===== config.mk =====
export PLATFORM = asap7
export DESIGN_NAME = fetch_prefetch
export DESIGN_NICKNAME = d
export VERILOG_FILES = /design/src/rtl/fetch_prefetch_pkg.sv /design/src/rtl/fetch_prefetch_fifo.sv /design/src/rtl/fetch_prefetch.sv
export SDC_FILE = /design/constraint.sdc
export NUM_CORES = 1
export LEC_CHECK = 0
export BUFFER_PORTS_ARGS = -buffer_cell BUFx4_ASAP7_75t_R
export CORE_ASPECT_RATIO = 0.6
export CORE_UTILIZATION = 54
export CORNER = BC
export CTS_CLUSTER_DIAMETER = 20
export CTS_CLUSTER_SIZE = 25
export DETAILED_ROUTE_END_ITERATION = 6
export GPL_ROUTABILITY_DRIVEN = 0
export PLACE_DENSITY = 0.8
export SLEW_MARGIN = 10
export SYNTH_ARGS = -nofsm -noshare
export SYNTH_HDL_FRONTEND = slang
export SYNTH_SLANG_ARGS = --single-unit

===== constraint.sdc =====
# times in ps, capacitances in fF
create_clock -name clk -period 240 [get_ports clk]
set_input_delay 12 -clock clk [delete_from_list [all_inputs] [get_ports clk]]
set_output_delay 12 -clock clk [all_outputs]
set_load 0.5 [all_outputs]

===== src/rtl/fetch_prefetch_pkg.sv =====
// Shared types for the fetch/prefetch stage: FSM state encoding and the
// 16-bit word and queue-entry types used by the default LC-3b configuration.
package fetch_prefetch_pkg;

    typedef logic [15:0] lc3b_word;

    typedef enum logic [1:0] {
        FS_IDLE,
        FS_REQ,
        FS_DISCARD
    } fetch_state_t;

    typedef struct packed {
        lc3b_word pc;
        lc3b_word instr;
    } fetch_entry_t;

endpackage


===== src/rtl/fetch_prefetch_fifo.sv =====
// Circular prefetch queue: DEPTH entries (power of two), push/pop/flush,
// occupancy count, full/empty. Storage holds data only and is not reset.
module fetch_prefetch_fifo #(
    parameter int WIDTH = 32,
    parameter int DEPTH = 4
) (
    input  logic                       clk,
    input  logic                       rst_n,
    input  logic                       push,
    input  logic                       pop,
    input  logic                       flush,
    input  logic [WIDTH-1:0]           din,
    output logic [WIDTH-1:0]           dout,
    output logic [$clog2(DEPTH+1)-1:0] count,
    output logic                       full,
    output logic                       empty
);
    localparam int PTR_W = $clog2(DEPTH);
    localparam int CNT_W = $clog2(DEPTH+1);

    logic [WIDTH-1:0] mem [DEPTH];
    logic [PTR_W-1:0] wr_ptr;
    logic [PTR_W-1:0] rd_ptr;

    // Entry storage: written on push, flush does not need to clear it
    always_ff @(posedge clk) begin
        if (push) begin
            mem[wr_ptr] <= din;
        end
    end

    // Pointer and occupancy bookkeeping; pointers wrap naturally mod DEPTH
    always_ff @(posedge clk or negedge rst_n) begin
        if (!rst_n) begin
            wr_ptr <= '0;
            rd_ptr <= '0;
            count  <= '0;
        end else if (flush) begin
            wr_ptr <= '0;
            rd_ptr <= '0;
            count  <= '0;
        end else begin
            if (push) begin
                wr_ptr <= wr_ptr + PTR_W'(1);
            end
            if (pop) begin
                rd_ptr <= rd_ptr + PTR_W'(1);
            end
            case ({push, pop})
                2'b10:   count <= count + CNT_W'(1);
                2'b01:   count <= count - CNT_W'(1);
                default: count <= count;
            endcase
        end
    end

    assign dout  = mem[rd_ptr];
    assign empty = (count == '0);
    assign full  = (count == CNT_W'(DEPTH));

endmodule


===== src/rtl/fetch_prefetch.sv =====
// Instruction fetch stage with prefetch queue. Owns the fetch PC, issues
// held-handshake reads, queues returned words with their PCs and hands the
// head to decode. Redirects flush the queue and drop any in-flight word.
// Optional: define FETCH_PREFETCH_STATS_EN to add stall/redirect counters.
module fetch_prefetch
    import fetch_prefetch_pkg::*;
#(
    parameter int              ADDR_W   = 16,
    parameter int              INSTR_W  = 16,
    parameter int              DEPTH    = 4,
    parameter int              PC_INC   = 2,
    parameter logic [ADDR_W-1:0] RESET_PC = '0
) (
    input  logic               clk,
    input  logic               rst_n,
    output logic               imem_read,
    output logic [ADDR_W-1:0]  imem_addr,
    input  logic               imem_resp,
    input  logic [INSTR_W-1:0] imem_rdata,
    input  logic               redirect_valid,
    input  logic [ADDR_W-1:0]  redirect_pc,
    output logic               if_valid,
    output logic [INSTR_W-1:0] if_instr,
    output logic [ADDR_W-1:0]  if_pc,
    output logic [ADDR_W-1:0]  if_pcplus,
    input  logic               id_ready
`ifdef FETCH_PREFETCH_STATS_EN
    ,
    output logic [31:0]        stat_stall_cycles,
    output logic [31:0]        stat_redirects
`endif
);
    localparam int CNT_W = $clog2(DEPTH+1);

    typedef struct packed {
        logic [ADDR_W-1:0]  pc;
        logic [INSTR_W-1:0] instr;
    } entry_t;

    fetch_state_t       state, state_nxt;
    logic [ADDR_W-1:0]  fetch_pc, fetch_pc_nxt;
    logic [ADDR_W-1:0]  hold_addr, hold_addr_nxt;
    logic               push, pop, flush;
    logic [CNT_W-1:0]   count;
    logic [CNT_W:0]     count_after;
    logic               full, empty;
    entry_t             push_entry;
    entry_t             head;

    assign push_entry = '{pc: fetch_pc, instr: imem_rdata};

    fetch_prefetch_fifo #(
        .WIDTH ($bits(entry_t)),
        .DEPTH (DEPTH)
    ) u_fifo (
        .clk   (clk),
        .rst_n (rst_n),
        .push  (push),
        .pop   (pop),
        .flush (flush),
        .din   (push_entry),
        .dout  (head),
        .count (count),
        .full  (full),
        .empty (empty)
    );

    // State, fetch PC and the address held while discarding a stale read
    always_ff @(posedge clk or negedge rst_n) begin
        if (!rst_n) begin
            state     <= FS_IDLE;
            fetch_pc  <= RESET_PC;
            hold_addr <= RESET_PC;
        end else begin
            state     <= state_nxt;
            fetch_pc  <= fetch_pc_nxt;
            hold_addr <= hold_addr_nxt;
        end
    end

    // Next-state, issue and queue control; redirect overrides push/pop/issue
    always_comb begin
        state_nxt     = state;
        fetch_pc_nxt  = fetch_pc;
        hold_addr_nxt = hold_addr;
        push          = 1'b0;
        flush         = 1'b0;
        pop           = !empty && id_ready && !redirect_valid;
        count_after   = {1'b0, count} + (CNT_W+1)'(1) - (CNT_W+1)'(pop);
        if (redirect_valid) begin
            flush        = 1'b1;
            fetch_pc_nxt = redirect_pc;
            case (state)
                FS_REQ: begin
                    if (imem_resp) begin
                        state_nxt = FS_IDLE;
                    end else begin
                        state_nxt     = FS_DISCARD;
                        hold_addr_nxt = fetch_pc;
                    end
                end
                FS_DISCARD: begin
                    if (imem_resp) begin
                        state_nxt = FS_IDLE;
                    end
                end
                default: state_nxt = FS_IDLE;
            endcase
        end else begin
            case (state)
                FS_IDLE: begin
                    // Nothing in flight, so a single free slot is enough
                    if (!full) begin
                        state_nxt = FS_REQ;
                    end
                end
                FS_REQ: begin
                    if (imem_resp) begin
                        push         = 1'b1;
                        fetch_pc_nxt = fetch_pc + ADDR_W'(PC_INC);
                        // Reissue immediately only if the next word has a slot
                        if (count_after < (CNT_W+1)'(DEPTH)) begin
                            state_nxt = FS_REQ;
                        end else begin
                            state_nxt = FS_IDLE;
                        end
                    end
                end
                FS_DISCARD: begin
                    if (imem_resp) begin
                        state_nxt = FS_IDLE;
                    end
                end
                default: state_nxt = FS_IDLE;
            endcase
        end
    end

    assign imem_read = (state != FS_IDLE);
    assign imem_addr = (state == FS_DISCARD) ? hold_addr : fetch_pc;
    assign if_valid  = !empty;
    assign if_instr  = empty ? '0 : head.instr;
    assign if_pc     = empty ? '0 : head.pc;
    assign if_pcplus = empty ? '0 : head.pc + ADDR_W'(PC_INC);

`ifdef FETCH_PREFETCH_STATS_EN
    // Saturating counters of decode-starved cycles and redirects
    always_ff @(posedge clk or negedge rst_n) begin
        if (!rst_n) begin
            stat_stall_cycles <= '0;
            stat_redirects    <= '0;
        end else begin
            if (!if_valid && (stat_stall_cycles != '1)) begin
                stat_stall_cycles <= stat_stall_cycles + 32'd1;
            end
            if (redirect_valid && (stat_redirects != '1)) begin
                stat_redirects <= stat_redirects + 32'd1;
            end
        end
    end
`endif

endmodule


===== asap7_excerpts/config.mk =====
# Some lines of asap7/config.mk
# The design's config.mk overrides what is set with ?=.
export DONT_USE_CELLS          = *x1p*_ASAP7* *xp*_ASAP7*
export DONT_USE_CELLS          += SDF* ICG*
export IO_PLACER_H             ?= M4
export IO_PLACER_V             ?= M5
export PLACE_DENSITY ?= 0.60
export MIN_ROUTING_LAYER       ?= M2
export MIN_CLK_ROUTING_LAYER   ?= M4
export MAX_ROUTING_LAYER       ?= M7

===== asap7_excerpts/tech.lef =====
# Some lines of asap7/lef/asap7_tech_1x_201209.lef
LAYER M1
  TYPE ROUTING ;
  DIRECTION VERTICAL ;
  PITCH 0.036 ;
  WIDTH 0.018 ;
END M1
LAYER M2
  TYPE ROUTING ;
  DIRECTION HORIZONTAL ;
  WIDTH 0.018 ;
  PITCH 0.045 0.036 ;
END M2
LAYER M3
  TYPE ROUTING ;
  DIRECTION VERTICAL ;
  PITCH 0.036 ;
  WIDTH 0.018 ;
END M3
LAYER M4
  TYPE ROUTING ;
  DIRECTION HORIZONTAL ;
  PITCH 0.048 ;
  WIDTH 0.024 ;
END M4
LAYER M5
  TYPE ROUTING ;
  DIRECTION VERTICAL ;
  PITCH 0.048 ;
  WIDTH 0.024 ;
END M5
LAYER M6
  TYPE ROUTING ;
  DIRECTION HORIZONTAL ;
  PITCH 0.064 ;
  WIDTH 0.032 ;
END M6
LAYER M7
  TYPE ROUTING ;
  DIRECTION VERTICAL ;
  PITCH 0.064 ;
  WIDTH 0.032 ;
  TYPE ROUTING ;
  DIRECTION VERTICAL ;
END M7
# Some lines of asap7/lef/asap7sc7p5t_28_R_1x_220121a.lef
SITE asap7sc7p5t
  CLASS CORE ;
  SIZE 0.054 BY 0.270 ;
END asap7sc7p5t

===== asap7_excerpts/setRC.tcl =====
# Some lines of asap7/setRC.tcl
# kohm/um and fF/um, for estimates until the routed wires are extracted.
set_layer_rc -layer M2 -resistance 4.62311E-02 -capacitance 1.84542E-01
set_layer_rc -layer M3 -resistance 3.63251E-02 -capacitance 1.53955E-01
set_layer_rc -layer M4 -resistance 2.03083E-02 -capacitance 1.89434E-01
set_layer_rc -layer M5 -resistance 1.93005E-02 -capacitance 1.71593E-01
set_layer_rc -layer M6 -resistance 1.18619E-02 -capacitance 1.76146E-01
set_layer_rc -layer M7 -resistance 1.25311E-02 -capacitance 1.47030E-01
set_wire_rc -signal -resistance 3.23151E-02 -capacitance 1.73323E-01
set_wire_rc -clock -resistance 5.13971E-02 -capacitance 1.44549E-01

===== asap7_excerpts/cells.lib =====
/* Excerpt of the cell library that the flow read, with its values unchanged. It holds, for a
   selection of cell families, the type with the most total area after synthesis of the first run.
   Some cells of the worst setup path after layout of the first run are included. Some of that
   path's arcs have their delay table, in full. Of an arc's conditions, only those that set its
   delay on the path are kept. All files have the units and conditions of the first. Other cells,
   attributes and tables are omitted. */
/* asap7/lib/NLDM/asap7sc7p5t_AO_RVT_FF_nldm_211120.lib.gz */
library (asap7sc7p5t_AO_RVT_FF_nldm_211120) {
  delay_model : table_lookup;
  capacitive_load_unit (1,ff);
  leakage_power_unit : "1pW";
  time_unit : "1ps";
  voltage_unit : "1V";
  nom_temperature : 0;
  nom_voltage : 0.77;
  operating_conditions (PVT_0P77V_0C) {
    process : 1;
    temperature : 0;
    voltage : 0.77;
  }
  cell (AO21x1_ASAP7_75t_R) {
    area : 0.08748;
    leakage_power () {
      value : 82.0151;
    }
    pin (Y) {
      direction : output;
      function : "(A1 * A2) + (B)";
      max_capacitance : 46.08;
    }
    pin (A1) {
      direction : input;
      capacitance : 0.620008;
    }
    pin (A2) {
      direction : input;
      capacitance : 0.634173;
    }
    pin (B) {
      direction : input;
      capacitance : 0.634463;
    }
  }
}
/* asap7/lib/NLDM/asap7sc7p5t_INVBUF_RVT_FF_nldm_220122.lib.gz */
library (asap7sc7p5t_INVBUF_RVT_FF_nldm_211120) {
  lu_table_template (delay_template_7x7_x1) {
    variable_1 : input_net_transition;
    variable_2 : total_output_net_capacitance;
  }
  cell (BUFx6f_ASAP7_75t_R) {
    area : 0.1458;
    pin (Y) {
      direction : output;
      function : "A";
      max_capacitance : 184.32;
      timing () {
        related_pin : "A";
        timing_sense : positive_unate;
        timing_type : combinational;
        cell_fall (delay_template_7x7_x1) {
          index_1 ("5, 10, 20, 40, 80, 160, 320");
          index_2 ("2.88, 5.76, 11.52, 23.04, 46.08, 92.16, 184.32");
          values ( \
            "11.6621, 13.293, 16.0337, 20.8956, 30.1405, 48.369, 84.7359", \
            "13.3651, 14.9841, 17.745, 22.5971, 31.841, 50.0699, 86.4332", \
            "16.4406, 18.0847, 20.795, 25.6444, 34.9128, 53.1437, 89.5148", \
            "20.8547, 22.59, 25.426, 30.38, 39.6808, 57.9089, 94.2168", \
            "27.0463, 28.9333, 31.9833, 37.1106, 46.4456, 64.7215, 101.006", \
            "35.7222, 37.8226, 41.1084, 46.4533, 55.8543, 74.0139, 110.301", \
            "48.2373, 50.5824, 54.2681, 60.1279, 69.7688, 87.9994, 124.265" \
          );
        }
      }
    }
    pin (A) {
      direction : input;
      capacitance : 1.33316;
    }
  }
}
/* asap7/lib/NLDM/asap7sc7p5t_OA_RVT_FF_nldm_211120.lib.gz */
library (asap7sc7p5t_OA_RVT_FF_nldm_211120) {
  lu_table_template (delay_template_7x7_x1) {
    variable_1 : input_net_transition;
    variable_2 : total_output_net_capacitance;
  }
  cell (OA211x2_ASAP7_75t_R) {
    area : 0.11664;
    leakage_power () {
      value : 109.87;
    }
    pin (Y) {
      direction : output;
      function : "(A1 * B * C) + (A2 * B * C)";
      max_capacitance : 92.16;
    }
    pin (A1) {
      direction : input;
      capacitance : 0.541166;
    }
    pin (A2) {
      direction : input;
      capacitance : 0.570419;
    }
    pin (B) {
      direction : input;
      capacitance : 0.437017;
    }
    pin (C) {
      direction : input;
      capacitance : 0.447261;
    }
  }
  cell (OA222x2_ASAP7_75t_R) {
    area : 0.17496;
    pin (Y) {
      direction : output;
      function : "(A1 * B1 * C1) + (A1 * B1 * C2) + (A1 * B2 * C1) + (A1 * B2 * C2) + (A2 * B1 * C1) + (A2 * B1 * C2) + (A2 * B2 * C1) + (A2 * B2 * C2)";
      max_capacitance : 92.16;
      timing () {
        related_pin : "B1";
        timing_sense : positive_unate;
        timing_type : combinational;
        when : "(!A1 * A2 * !B2 * !C1 * C2)";
        cell_rise (delay_template_7x7_x1) {
          index_1 ("5, 10, 20, 40, 80, 160, 320");
          index_2 ("1.44, 2.88, 5.76, 11.52, 23.04, 46.08, 92.16");
          values ( \
            "24.9347, 28.0001, 33.0154, 41.6137, 57.3913, 87.9841, 148.826", \
            "25.9021, 28.9805, 33.9869, 42.6011, 58.3823, 88.9743, 149.804", \
            "27.8525, 30.9204, 35.9328, 44.537, 60.3148, 90.9167, 151.757", \
            "31.6, 34.6943, 39.6972, 48.3223, 64.1025, 94.7111, 155.54", \
            "37.2254, 40.3994, 45.4932, 54.2817, 70.2243, 100.883, 161.703", \
            "45.1651, 48.4861, 53.7625, 62.5992, 78.5456, 109.314, 170.548", \
            "55.0625, 58.712, 64.3349, 73.5044, 89.5849, 120.395, 181.202" \
          );
        }
      }
    }
    pin (A1) {
      direction : input;
      capacitance : 0.652848;
    }
    pin (A2) {
      direction : input;
      capacitance : 0.609361;
    }
    pin (B1) {
      direction : input;
      capacitance : 0.608128;
    }
    pin (B2) {
      direction : input;
      capacitance : 0.56258;
    }
    pin (C1) {
      direction : input;
      capacitance : 0.611638;
    }
    pin (C2) {
      direction : input;
      capacitance : 0.578249;
    }
  }
}
/* asap7/lib/NLDM/asap7sc7p5t_SIMPLE_RVT_FF_nldm_211120.lib.gz */
library (asap7sc7p5t_SIMPLE_RVT_FF_nldm_250407) {
  cell (AND2x2_ASAP7_75t_R) {
    area : 0.08748;
    cell_leakage_power : 91.3895;
    leakage_power () {
      value : 91.3895;
    }
    pin (Y) {
      direction : output;
      function : "(A * B)";
      max_capacitance : 92.16;
    }
    pin (A) {
      direction : input;
      capacitance : 0.565527;
    }
    pin (B) {
      direction : input;
      capacitance : 0.577011;
    }
  }
  cell (NAND2x1_ASAP7_75t_R) {
    area : 0.08748;
    cell_leakage_power : 73.0228;
    leakage_power () {
      value : 73.0228;
    }
    pin (Y) {
      direction : output;
      function : "(!A) + (!B)";
      max_capacitance : 46.08;
    }
    pin (A) {
      direction : input;
      capacitance : 1.07898;
    }
    pin (B) {
      direction : input;
      capacitance : 1.08055;
    }
  }
}
/* asap7/lib/NLDM/asap7sc7p5t_SEQ_RVT_FF_nldm_220123.lib */
library (asap7sc7p5t_SEQ_RVT_FF_nldm_220123) {
  cell (DFFHQNx1_ASAP7_75t_R) {
    area : 0.2916;
    leakage_power () {
      value : 150.698;
    }
    pin (QN) {
      direction : output;
      function : "IQN";
      max_capacitance : 46.08;
    }
    pin (CLK) {
      direction : input;
      capacitance : 0.52201;
    }
    pin (D) {
      direction : input;
      capacitance : 0.62135;
    }
    ff (IQN,IQNN) {
      clocked_on : "CLK";
      next_state : "!D";
    }
  }
}

; Yosys cells after proc, flatten, opt, wreduce, memory -nomap -nowiden
; Memory sizes are Yosys's and may differ from the RTL's.
; Index checks and enable logic that the tools add are counted.
[word_totals]
out_inout_bits = 66
inputBits = 37
ramBits = 128
register_bits = 41
word_cells = 66
mem_count = 1
[mem_list]
columns = name, depth, width, rd, rd_ports_with_merged_regs, wr, line_no
row1 = u_fifo.mem, 4, 32, 1, 0, 1, fetch_prefetch_fifo.sv:21  ; logic [WIDTH-1:0] mem [DEPTH];
[classes]
mux = 27
eq_ne = 7
order_cmp = 1
n_reduce_logical = 15
n_bitwise = 1
addsub = 8
[ops]
columns = cell, n
row1 = 2-to-1 mux 16 bit, 7
row2 = adder 16 x 2 -> 16 bit (second input constant), 2
row3 = 2-to-1 mux 2 bit, 9
row4 = nonzero test 2 bit, 5
row5 = 2-to-1 mux 1 bit, 7
row6 = != test 3 bit (second input constant), 2
row7 = case mux 2 bit (3 select lines), 1
row8 = case mux 3 bit (2 select lines), 1
row9 = adder 2 x 1 -> 2 bit (second input constant), 2
row10 = adder 3 x 1 -> 4 bit (second input constant), 1
row11 = equality test 2 x 1 -> 1 bit (second input constant), 2
row12 = equality test 2 bit (second input constant), 2
row13 = < comparator 4 x 3 -> 1 bit (second input constant), 1
row14 = case mux 2 bit (2 select lines), 1
row15 = AND reduction 2 bit, 2
row16 = subtractor 4 x 1 -> 4 bit, 1
row17 = adder 3 x 1 -> 3 bit (second input constant), 1
row18 = equality test 3 bit (second input constant), 1
row19 = zero test 3 bit, 1
row20 = 2-to-1 mux 3 bit, 1
row21 = AND reduction 3 bit, 1
row22 = nonzero test 3 bit, 1
row23 = subtractor 3 x 1 -> 3 bit (second input constant), 1
row24 = logical AND 1 bit, 2
row25 = other kinds (3), 4

; Logic depth before layout (Yosys ltp)
; Gate-level depths: netlist of the first run.
[logic_depth]
word_depth = 10
mapped_depth = 9
mapped_depth_nobuf = 6

; Modules after synthesis
; A second synthesis of the first run with hierarchy kept.
[hier_totals]
hier_cells = 995
area_unflattened_um2 = 129.295
[modules_own_cells]
columns = module, seq_area_each_um2, instances, cells_each, area_each_um2
row1 = fetch_prefetch_fifo, 39.978, 1, 706, 92.058
row2 = fetch_prefetch, 12.889, 1, 289, 37.237

; Worst setup path before layout of the first run
; No wires, ideal clock.
[synth_timing]
path_kind = register to output
start = reg u_fifo.rd_ptr[0]
end = out if_pcplus[0]
slack_ps = -13.7
required_ps = 228.0
path_buffers = 7
t_arrival_ps = 241.7
path_stages_with_launch = 10
cell_sequence = DFFASRHQNx1 -> BUFx3 -> BUFx3 -> BUFx3 -> BUFx2 -> BUFx3 -> BUFx2 -> OA211x2 -> OA21x2 -> BUFx2
[synth_via]
elab_chain_len = 3
[synth_rtl]
columns = item, line_no
row1 = "start, declared", fetch_prefetch_fifo.sv:23  ; logic [PTR_W-1:0] rd_ptr;
row2 = "start signal, assigned", fetch_prefetch_fifo.sv:47  ; rd_ptr <= rd_ptr + PTR_W'(1);
row3 = memory read (4 x 32 bit), --
row4 = adder 16 x 2 -> 16 bit, fetch_prefetch.sv:144  ; assign if_pcplus = empty ? '0 : head.pc + ADDR_W'(PC_INC);
row5 = 2-to-1 mux 16 bit, fetch_prefetch.sv:144
row6 = "end, declared", fetch_prefetch.sv:25  ; output logic [ADDR_W-1:0] if_pcplus,
; Every way passes these cells.

; Final worst setup path of the first run
[layout_timing]
start = reg u_fifo.rd_ptr[0]
end = out if_pcplus[9]
; Same word-level chain as after synthesis.

; The excerpt's cells in the synthesized netlist of the first run
[synth_cell_usage]
columns = lib_cell, n, total_area_um2
row1 = DFFHQNx1, 128, 37.325
row2 = NAND2x1, 111, 9.710
row3 = AND2x2, 97, 8.486
row4 = AO21x1, 92, 8.048
row5 = OA211x2, 62, 7.232
row6 = OA222x2, 3, 0.525
row7 = BUFx6f, 1, 0.146
row8 = other types (27), 484, 54.923
row9 = total, 978, 126.394

; Cell delays on the worst setup path of the routed design of the first run
; Loads are pin plus wire capacitance. Wire resistance can move a delay away from a plain table lookup.
[layout_path_start]
path_kind = register to output
launch_clock_arrival_ps = 63.2
[layout_path_arcs]
columns = lib_cell, pins, edge_in_out, input_wire_delay_ps, input_slew_ps, fanout, output_load_fF, cell_delay_ps, t_out_ps
row1 = DFFASRHQNx1, CLK -> QN, rise -> fall, 0.0, 14.2, 1, 1.63, 43.9, 107.1
row2 = BUFx6f, A -> Y, fall -> fall, 0.2, 20.4, 6, 11.11, 19.8, 127.0
row3 = BUFx12f, A -> Y, fall -> fall, 1.2, 14.8, 5, 11.32, 16.2, 144.4
row4 = NAND2x1, A -> Y, fall -> rise, 1.3, 10.8, 1, 0.53, 9.1, 154.8
row5 = OA211x2, B -> Y, rise -> rise, 0.0, 9.7, 2, 1.46, 21.0, 175.8
row6 = OA222x2, B1 -> Y, rise -> rise, 0.1, 10.4, 2, 1.97, 27.0, 203.0
row7 = BUFx3, A -> Y, rise -> rise, 0.2, 12.9, 7, 5.66, 18.1, 221.3
row8 = AND3x1, C -> Y, rise -> rise, 0.6, 15.0, 2, 1.91, 22.4, 244.3
row9 = XOR2x2, B -> Y, rise -> rise, 0.1, 16.3, 1, 0.59, 25.7, 270.1
row10 = AND2x2, B -> Y, rise -> rise, 0.0, 6.5, 1, 0.64, 13.6, 283.7
row11 = BUFx4, A -> Y, rise -> rise, 0.0, 6.6, 1, 0.64, 16.3, 300.1
[layout_path_end]
t_arrival_ps = 300.2
required_ps = 228.0
slack_ps = -72.2

==> impl_results.md, run 1 <==
* CTS buffer count at 17
* Vias in the first global route at 8840
* Fin area at 159 µm²
* Netlist cell types at 34
* ANT nets after route at 0
* GRT Overall Usage at 11.1%
* Hold Vio Cnt, Final at 0
* Relative slew margins at 50.8%
* Final worst-path cycle share at 130%
* Die X at 21.8 µm
* RSZ-0062 raised after global routing: true
* Adder-cell share of the synthesized area at 0%
* Leading area contributor after synthesis: DFFHQNx1
* Leakage at 0.108 µW
* Post-Syn Area at 126 µm²
* Core ar. at 229 µm²
* Clock-pin slew on the worst setup and hold paths at 14 ps
* Latest clock arrival within the worst-skew pair at 64 ps
* Final setup fails at 45
* Worst-margin pin slew at 157 ps
* Global route overflow at 0
* Reg2Reg Setup Slack at 11 ps
* Yosys reg bits at 169
* Achievable Freq at 3200 MHz
* Tmin final at 312 ps
* Placed insts at 1192
* DR WL/cell at 1.99 µm
* Critical path required time at 228 ps
* Hold Crit Class: in2reg
* Startpoint types: flip-flop
* Commonest cells in the synthesized netlist: 128 x DFFHQNx1, 111 x NAND2x1, 97 x AND2x2
* P&R area growth vs syn at 26.2%
* Antenna Cells at 0
* Final clock skew at 3.89 ps
* Post-Synthesis Cells at 978
* Critical Path Sink Type: output port
* Top cell type's share of synthesized area at 29.5%
* Worst-path fanout max at 7
* Global-route wire length before repair at 4360 µm
* Layout Cells excl Fill at 1369
* Vias per std cell at 7.08
* CP Class: reg2out
* Routed vias at 9694
* Clock root buffer master: BUFx4
* Number of I/O pins at 103
* Max IR drop VDD at 10.9 mV
* Syn avg cell area at 0.129 µm²
* Simple-gate portion of the synthesized area at 24.5%
* Initial drt markers at 281
* Failing checks: setup timing
* XOR/XNOR Fraction of Synth Area at 2.03%
* Prevailing post-synth register cell: DFFHQNx1
* Die area at 301 µm²
* Nets at 1307
* CTS sink cnt at 169
* Async SR Flop Fraction at 24.3%
* TNS Setup at -1920 ps
* Status: finished, violations left
* Largest net degree at the start of global routing at 50
* PwrDens at 24100 nW/µm²
* Dpl cell area at 141 µm²
* Die height at 13.9 µm
* Max-slew violations at 0
* Max-cap viol count at 0
* Largest family of logic cells by synthesized area: simple AND/OR/NAND/NOR gates
* Drt pass-1 iters at 4
* H-tree depth at 4
* CTS tree: done
* Most common cell in the synthesized netlist: DFFHQNx1
* Initial Utilization at 55.2%
* Routed wire length at 2730 µm
* Post-synthesis compound-gate area fraction at 23.8%
* Drc violations at 0
* Critical Path AT at 300 ps
* Share of cells above drive strength 1 at 48.1%
* Area contributors post-synth: DFFHQNx1 30%, DFFASRHQNx1 12%, NAND2x1 7.7%
* Final worst slack at -72.2 ps
* I/O Buffers at 102
* Seq/Total Area, Yosys at 41.8%
* Max clock buf depth at 2
* Worst slack, placed at -11.2 ps
* Rows at 43
* Synth warn at 1
* Final HPWL DP at 1820 µm
* Worst Hold Slack at 2.23 ps
worst max-delay path, cell delays in order, from the launching register on:
cell	delay, ps
DFFASRHQNx1	44
BUFx6f	20
BUFx12f	16
NAND2x1	9
OA211x2	21
OA222x2	27
BUFx3	18
AND3x1	22
XOR2x2	26
AND2x2	14
BUFx4	16
through the flow:
stage / total power, µW / util [%]
final: 3840 / 69.7
after global routing: 3950 / 69.7
after CTS: 3820 / 69.3
after detailed placement: 2800 / 61.7
after global placement: 2790 / 61.7
after floorplan: 2480 / -
cell families (layout without fill, tap and decap cells):
logic type             after synthesis  after routing
buffers and inverters              161            426
AO/OA/AOI/OAI                      287            287
XOR/XNOR                            16             16
AND/OR/NAND/NOR                    344            344
other                                1             41
flip-flops                         169            169
cell type report:
cell class                      instances  area, µm²
Multi-Input combinational cell        647       64.2
Tie cell                               41       1.79
Clock buffer                           17       3.37
Inverter                               77       3.38
Timing Repair Buffer                  317       28.9
Clock inverter                         15       2.48
Sequential cell                       169       52.9
Fill cell                            1148       69.4
Tap cell                               86       2.51
power breakdown:
part           internal, µW  total, µW  switching, µW
combinational           832       1400            565
clock                   446        934            488
sequential             1370       1510            141
cell usage in the layout (no fill, tap or decap), drive strengths merged:
| cell type | Yosys | layout |
|---|---|---|
| NAND3 | 1 | 1 |
| BUF | 84 | 334 |
| OA21 | 61 | 61 |
| OA222 | 3 | 3 |
| AND4 | 7 | 7 |
| AND2 | 97 | 97 |
| AND3 | 38 | 38 |
| NAND2 | 111 | 111 |
| TIEHI | 1 | 41 |
| INV | 77 | 88 |
| AOI21 | 58 | 58 |
| DFFHQN | 128 | 128 |
| NOR3 | 3 | 3 |
| OA22 | 1 | 1 |
| CKINVDC | 0 | 4 |
| DFFASRHQN | 41 | 41 |
| OR5 | 3 | 3 |
| XNOR2 | 6 | 6 |
| OAI21 | 9 | 9 |
| AO21 | 93 | 93 |
| OA211 | 62 | 62 |
| OR2 | 10 | 10 |
| AND5 | 1 | 1 |
| NOR2 | 54 | 54 |
| OR4 | 9 | 9 |
| XOR2 | 10 | 10 |
| OR3 | 10 | 10 |
flip-flops by register name, summed over array words and instances (netlist names):
name	cells
fetch_pc	16
hold_addr	16
state	2
u_fifo.count	3
u_fifo.mem	128
u_fifo.rd_ptr	2
u_fifo.wr_ptr	2
metal layers:
layer  up-vias  GRT usage (%)  part of all wire [%]  wire length, µm
M4          72           2.90                    12              329
M1        3781              -                     -                -
M7           -              0                     0                0
M2        5168           29.2                    41             1130
M3         673           19.7                    44             1210
M6           0              0                     0                0
M5           0           2.46                   2.2               60
path summary, 6_finish.rpt:
kind | from | end | depth (start not counted)
setup / recovery | u_fifo.rd_ptr[0]$_DFFE_PN0P_ | if_pcplus[9] | 10
hold / removal | redirect_pc[15] | fetch_pc[15]$_DFFE_PN0P_ | 5
setup reg to reg | state[1]$_DFFE_PN0P_ | u_fifo.mem[2][10]$_DFFE_PP_ | 8
hold reg to reg | hold_addr[14]$_DFFE_PN0P_ | hold_addr[14]$_DFFE_PN0P_ | 1
max in group asynchronous | rst_n | u_fifo.wr_ptr[0]$_DFFE_PN0P_ | 4
min in group asynchronous | rst_n | hold_addr[0]$_DFFE_PN0P_ | 4
timing repair:
action / 4_1_cts / 5_1_grt
pin swaps: 13 / 6
cloned: 4 / 0
hold endpoints to repair: 128 / 1
setup buffers: 5 / 6
setup endpoints to repair: 60 / 60
resized for setup: 33 / 9
hold buffers: 130 / 1
Power figures use the tool's default switching activity.
==> run 2, diff against run 1 <==
--- a/config.mk
+++ b/config.mk
@@ -5,8 +5,7 @@
 export SDC_FILE = /design/constraint.sdc
 export NUM_CORES = 1
 export LEC_CHECK = 0
-export BUFFER_PORTS_ARGS = -buffer_cell BUFx4_ASAP7_75t_R
-export CORE_ASPECT_RATIO = 0.6
+export BUFFER_PORTS_ARGS = -buffer_cell BUFx2_ASAP7_75t_R
 export CORE_UTILIZATION = 54
 export CORNER = BC
 export CTS_CLUSTER_DIAMETER = 20
==> impl_results.md, run 2 (same netlist as run 1, synthesis figures left out) <==
* Status: finished, violations left
* Failing checks: setup timing
* Worst-path fanout max at 7
* ANT nets after route at 0
* Rows at 56
* RSZ-0062 raised after global routing: true
* Final clock skew at 5.33 ps
* R2R depth at 7
* Tmin final at 307 ps
* Top flop regs: u_fifo.mem (128), fetch_pc (16), hold_addr (16)
* Initial drt markers at 183
* Routed vias at 9945
* Drc violations at 0
* Drt pass-1 iters at 4
* Share of cells above drive strength 1 at 50.5%
* DR WL/cell at 1.98 µm
* Core ar. at 230 µm²
* Most frequent cells in the layout: 207 x BUFx2, 128 x DFFHQNx1, 105 x BUFx3
* CTS sink cnt at 169
* Initial Utilization at 54.9%
* Dpl cell area at 139 µm²
* Number of I/O pins at 103
* GRT Overall Usage at 10.9%
* Routed wire length at 2820 µm
* Max clock buf depth at 2
* Max IR drop VDD at 8.58 mV
* Clock root buffer master: BUFx4
* Clock-pin slew on the worst setup and hold paths at 13 ps
* I/O Buffers at 102
* CP Class: reg2out
* Worst Hold Slack at 1.76 ps
* Critical Path AT at 295 ps
* Worst-margin pin slew at 143 ps
* Max-slew violations at 0
* Die X at 17.3 µm
* Hold Crit Class: in2reg
* Final worst slack at -66.6 ps
* FF-to-FF Start: fetch_pc[3]$_DFFE_PN0P_
* CTS buffer count at 17
* CTS tree: done
* HP Start: imem_rdata[0]
* Power Total at 3900 µW
* Antenna Cells at 0
* Final setup fails at 43
* Commonest non-fill, non-tap cell in the layout: BUFx2
* Startpoint types: flip-flop
* Critical path required time at 228 ps
* Max-cap viol count at 0
* H-tree depth at 4
* Global-route wire length before repair at 4320 µm
* Relative slew margins at 55.2%
* Critical Path Sink Type: output port
* WHS Path Cells at 5
* Most flop-heavy register: u_fifo.mem
* Final worst-path cycle share at 128%
* Global route overflow at 0
* Latest clock arrival within the worst-skew pair at 64 ps
* PwrDens at 24000 nW/µm²
* Vias per std cell at 6.99
* Vias in the first global route at 9035
* Fin area at 162 µm²
* Hold Vio Cnt, Final at 0
* Die area at 299 µm²
* Final HPWL DP at 1750 µm
* P&R area growth vs syn at 28.5%
* Critical Path Start: u_fifo.rd_ptr[0]$_DFFE_PN0P_
* Nets at 1335
* Largest register FFs at 128
* Leakage at 0.113 µW
* Achievable Freq at 3260 MHz
* Largest net degree at the start of global routing at 47
* Die height at 17.3 µm
run 2: cell count changes in the layout (fill, tap and decap cells not counted), moves of 8 or more:
cell and delta:
BUFx3 +37, BUFx4 -93, NAND2x2 +13, BUFx2 +76
BUFx6f +8, NAND2x1 -13
run 2: where the power goes:
part / switching (µW) / total, µW / internal, µW
clock network: 467 / 958 / 492
registers: 151 / 1520 / 1370
logic: 587 / 1420 / 834
run 2: metal layers:
layer,wire length [µm],global-route usage (%),vias up,share of wire (%)
M1,-,-,3837,-
M2,1000,25.3,5342,36
M3,1430,23.0,694,51
M4,334,2.92,72,12
M5,47,1.91,0,1.7
M6,0,0,0,0
M7,0,0,-,0
run 2: final cells by class:
class / instances / area [µm²]
fillers: 1031 / 67.8
clock inverters: 13 / 1.98
repair buffers: 345 / 29.9
well taps: 112 / 3.27
flip-flops and latches: 169 / 52.9
multi-input cells: 647 / 65.3
tie cells: 41 / 1.79
inverters: 77 / 3.40
clock buffers: 19 / 3.83
run 2: what timing repair did:
item                                   in CTS  in global routing
setup endpoints to repair                  52                 64
resized for setup                          66                 43
setup buffers                              14                 17
pin swaps                                  16                 22
endpoints found under the hold margin     131                 11
hold buffers                              134                  5
cloned                                      3                  6
run 2: worst max-delay path, cell delays in order, from the launching register on:
cell and delay, ps:
DFFASRHQNx1 54, BUFx3 24, NAND2x1 11, OA211x2 23
OA222x2 28, AND4x2 34, AND5x1 30, AO21x1 12
BUFx3 12
run 2: path summary, 6_finish.rpt:
kind	to	slack, ps
max in group asynchronous	u_fifo.rd_ptr[0]$_DFFE_PN0P_	200
hold / removal	u_fifo.mem[3][0]$_DFFE_PP_	2
min in group asynchronous	fetch_pc[0]$_DFFE_PN0P_	6
hold reg to reg	hold_addr[11]$_DFFE_PN0P_	40
setup / recovery	if_pcplus[15]	-67
setup reg to reg	fetch_pc[15]$_DFFE_PN0P_	6
run 2: through the flow:
stage                     setup TNS [ps]  utilization [%]  worst slack, ps  instances
after global routing               -1610             70.5            -75.2       1423
after detailed placement           -9.48             60.2            -8.91       1214
after floorplan                    -3.05                -            -2.69       1018
after global placement             -6.59             60.2            -6.59       1214
after CTS                          -1221             68.7            -64.5       1396
final                              -1231             70.5            -66.6       1423
==> run 3, diff against run 2 <==
--- a/config.mk
+++ b/config.mk
@@ -12,8 +12,11 @@
 export CTS_CLUSTER_SIZE = 25
 export DETAILED_ROUTE_END_ITERATION = 6
 export GPL_ROUTABILITY_DRIVEN = 0
+export HOLD_SLACK_MARGIN = 15.0
 export PLACE_DENSITY = 0.8
 export SLEW_MARGIN = 10
 export SYNTH_ARGS = -nofsm -noshare
 export SYNTH_HDL_FRONTEND = slang
+export SYNTH_HIERARCHICAL = 1
+export SYNTH_MINIMUM_KEEP_SIZE = 0
 export SYNTH_SLANG_ARGS = --single-unit
==> impl_results.md, run 3 <==
* Status: finished, violations left
* Failing checks: setup timing
* Antenna Cells at 0
* Initial drt markers at 202
* P&R area growth vs syn at 26.9%
* CP most frequent cell: AND5x2
* Startpoint types: flip-flop
* Max clock buf depth at 2
* Largest register FFs at 128
* Syn avg cell area at 0.130 µm²
* Drt pass-1 iters at 4
* Simple-gate portion of the synthesized area at 23.8%
* Largest family of logic cells by synthesized area: simple AND/OR/NAND/NOR gates
* Vias per std cell at 6.47
* Crit path max-delay cell type: DFFASRHQNx1
* ANT nets after route at 0
* Nets at 1375
* Hold Crit Class: in2reg
* Die area at 305 µm²
* Adder-cell share of the synthesized area at 0%
* Final HPWL DP at 1630 µm
* Clock root buffer master: BUFx4
* CP Class: reg2out
* Worst-margin pin slew at 146 ps
* CTS buffer count at 17
* Async SR Flop Fraction at 24.3%
* DR WL/cell at 1.76 µm
* Max-cap viol count at 0
* Drc violations at 0
* Relative slew margins at 54.4%
* Commonest non-fill, non-tap cell in the layout: BUFx2
* Leakage at 0.108 µW
* H-tree depth at 4
* Rows at 57
* Commonest cells in the synthesized netlist: 164 x NOR2x1, 128 x DFFHQNx1, 123 x AO21x1
* Critical Path AT at 317 ps
* Critical path required time at 228 ps
* Prevailing post-synth register cell: DFFHQNx1
* PwrDens at 25200 nW/µm²
* Most frequent cells in the layout: 276 x BUFx2, 163 x NOR2x1, 128 x DFFHQNx1
* Post-Syn Area at 129 µm²
* Largest net degree at the start of global routing at 42
* Latest clock arrival within the worst-skew pair at 63 ps
* Most common cell in the synthesized netlist: NOR2x1
* CTS sink cnt at 169
* Critical Path Sink Type: output port
* Number of I/O pins at 103
* Final clock skew at 4.00 ps
* Hold Vio Cnt, Final at 0
* Share of cells above drive strength 1 at 47.6%
* Area contributors post-synth: DFFHQNx1 29%, DFFASRHQNx1 12%, NOR2x1 11%
* Tmin final at 329 ps
* Max-slew violations at 0
* Initial Utilization at 54.4%
* Synth warn at 33
* Post-Synthesis Cells at 995
* Achievable Freq at 3040 MHz
* Layout Cells excl Fill at 1465
* Worst Hold Slack at 17.8 ps
* Top flop regs: u_fifo/mem (128), fetch_pc (16), hold_addr (16)
* Global route overflow at 0
* Yosys reg bits at 169
* Worst slack, placed at -29.0 ps
* Fin util at 69.0%
* Slowest Stage Delay on Critical Path at 43 ps
* I/O Buffers at 102
* Vias in the first global route at 8954
* Die height at 17.5 µm
* Routed wire length at 2590 µm
* Final worst slack at -88.5 ps
* Post-synthesis compound-gate area fraction at 22.0%
* Most flop-heavy register: u_fifo/mem
* RSZ-0062 raised after global routing: true
* Netlist cell types at 37
* Global-route wire length before repair at 4190 µm
* Placed insts at 1240
* Final setup fails at 48
* Routed vias at 9472
* Clock-pin slew on the worst setup and hold paths at 13 ps
* Die X at 17.5 µm
* Worst path cell trace: BUFx6f, BUFx3, OA211x2, AO21x2, AND5x2, AND5x2, AND3x1, XOR2x2, AND2x2, BUFx2
* Seq/Total Area, Yosys at 40.9%
* Core ar. at 238 µm²
* Top cell type's share of synthesized area at 28.9%
* Max IR drop VDD at 8.48 mV
* Power Total at 4130 µW
* Worst-path fanout max at 10
* Final worst-path cycle share at 137%
* XOR/XNOR Fraction of Synth Area at 3.54%
* Leading area contributor after synthesis: DFFHQNx1
* GRT Overall Usage at 10.4%
* CTS tree: done
==> run 3: path summary, 6_finish.rpt <==
| path | start | endpoint | slack [ps] | depth (start not counted) |
|---|---|---|---|---|
| setup / recovery | u_fifo/rd_ptr[0]$_DFFE_PN0P_ | if_pcplus[15] | -89 | 10 |
| hold / removal | id_ready | u_fifo/rd_ptr[0]$_DFFE_PN0P_ | 18 | 5 |
| setup reg to reg | state[1]$_DFFE_PN0P_ | u_fifo/mem[3][12]$_DFFE_PP_ | 12 | 9 |
| hold reg to reg | hold_addr[9]$_DFFE_PN0P_ | hold_addr[9]$_DFFE_PN0P_ | 49 | 2 |
| max in group asynchronous | rst_n | hold_addr[4]$_DFFE_PN0P_ | 174 | 6 |
| min in group asynchronous | rst_n | fetch_pc[0]$_DFFE_PN0P_ | 25 | 6 |
==> run 3: power by group <==
| group | internal (µW) | switching [µW] |
|---|---|---|
| clock | 803 | 437 |
| sequential | 1360 | 175 |
| combinational | 825 | 529 |
==> run 3: layer usage <==
metal	up-vias	routed length (µm)	global-route usage [%]	part of all wire, %
M2	5001	1020	24.6	39
M4	67	246	2.78	9.5
M5	0	61	2.55	2.4
M6	0	0	0	0
M7	-	0	0	0
M1	3873	-	-	-
M3	531	1260	21.0	49
==> run 3: cells by family after synthesis <==
kind of cell / Yosys count
AND/OR/NAND/NOR: 345
buffers and inverters: 164
flip-flops: 169
other: 2
XOR/XNOR: 28
AO/OA/AOI/OAI: 287
==> run 3: per-stage QoR <==
step,instance area (µm²),TNS (ps)
finish,164,-1722
global route,164,-2067
CTS,162,-1529
detailed placement,140,-187
global placement,140,-162
floorplan,132,-43.3
==> run 3: layout make-up <==
| type | instances | area (µm²) |
|---|---|---|
| fill | 1131 | 73.6 |
| multi-input combinational | 660 | 65.1 |
| sequential | 169 | 52.9 |
| timing repair buffer | 353 | 29.4 |
| clock buffer | 26 | 6.53 |
| inverter | 96 | 4.24 |
| tap | 114 | 3.32 |
| tie | 41 | 1.79 |
| clock inverter | 6 | 0.773 |
==> run 3: worst max-delay path, delay by kind of cell, from the launching register on <==
family / cells / cell delay (ps)
AOI/OAI and AO/OA: 2 / 36
xor gates and xnor gates: 1 / 24
buffers and inverters: 3 / 54
DFF: 1 / 43
and+or+nand+nor: 4 / 94
==> run 3: what timing repair did <==
action,4_1_cts,5_1_grt
setup buffers,5,6
hold buffers,178,2
pin swaps,2,9
gates cloned,4,0
endpoints found under the setup margin,49,58
hold endpoints to repair,145,4
resized for setup,38,29
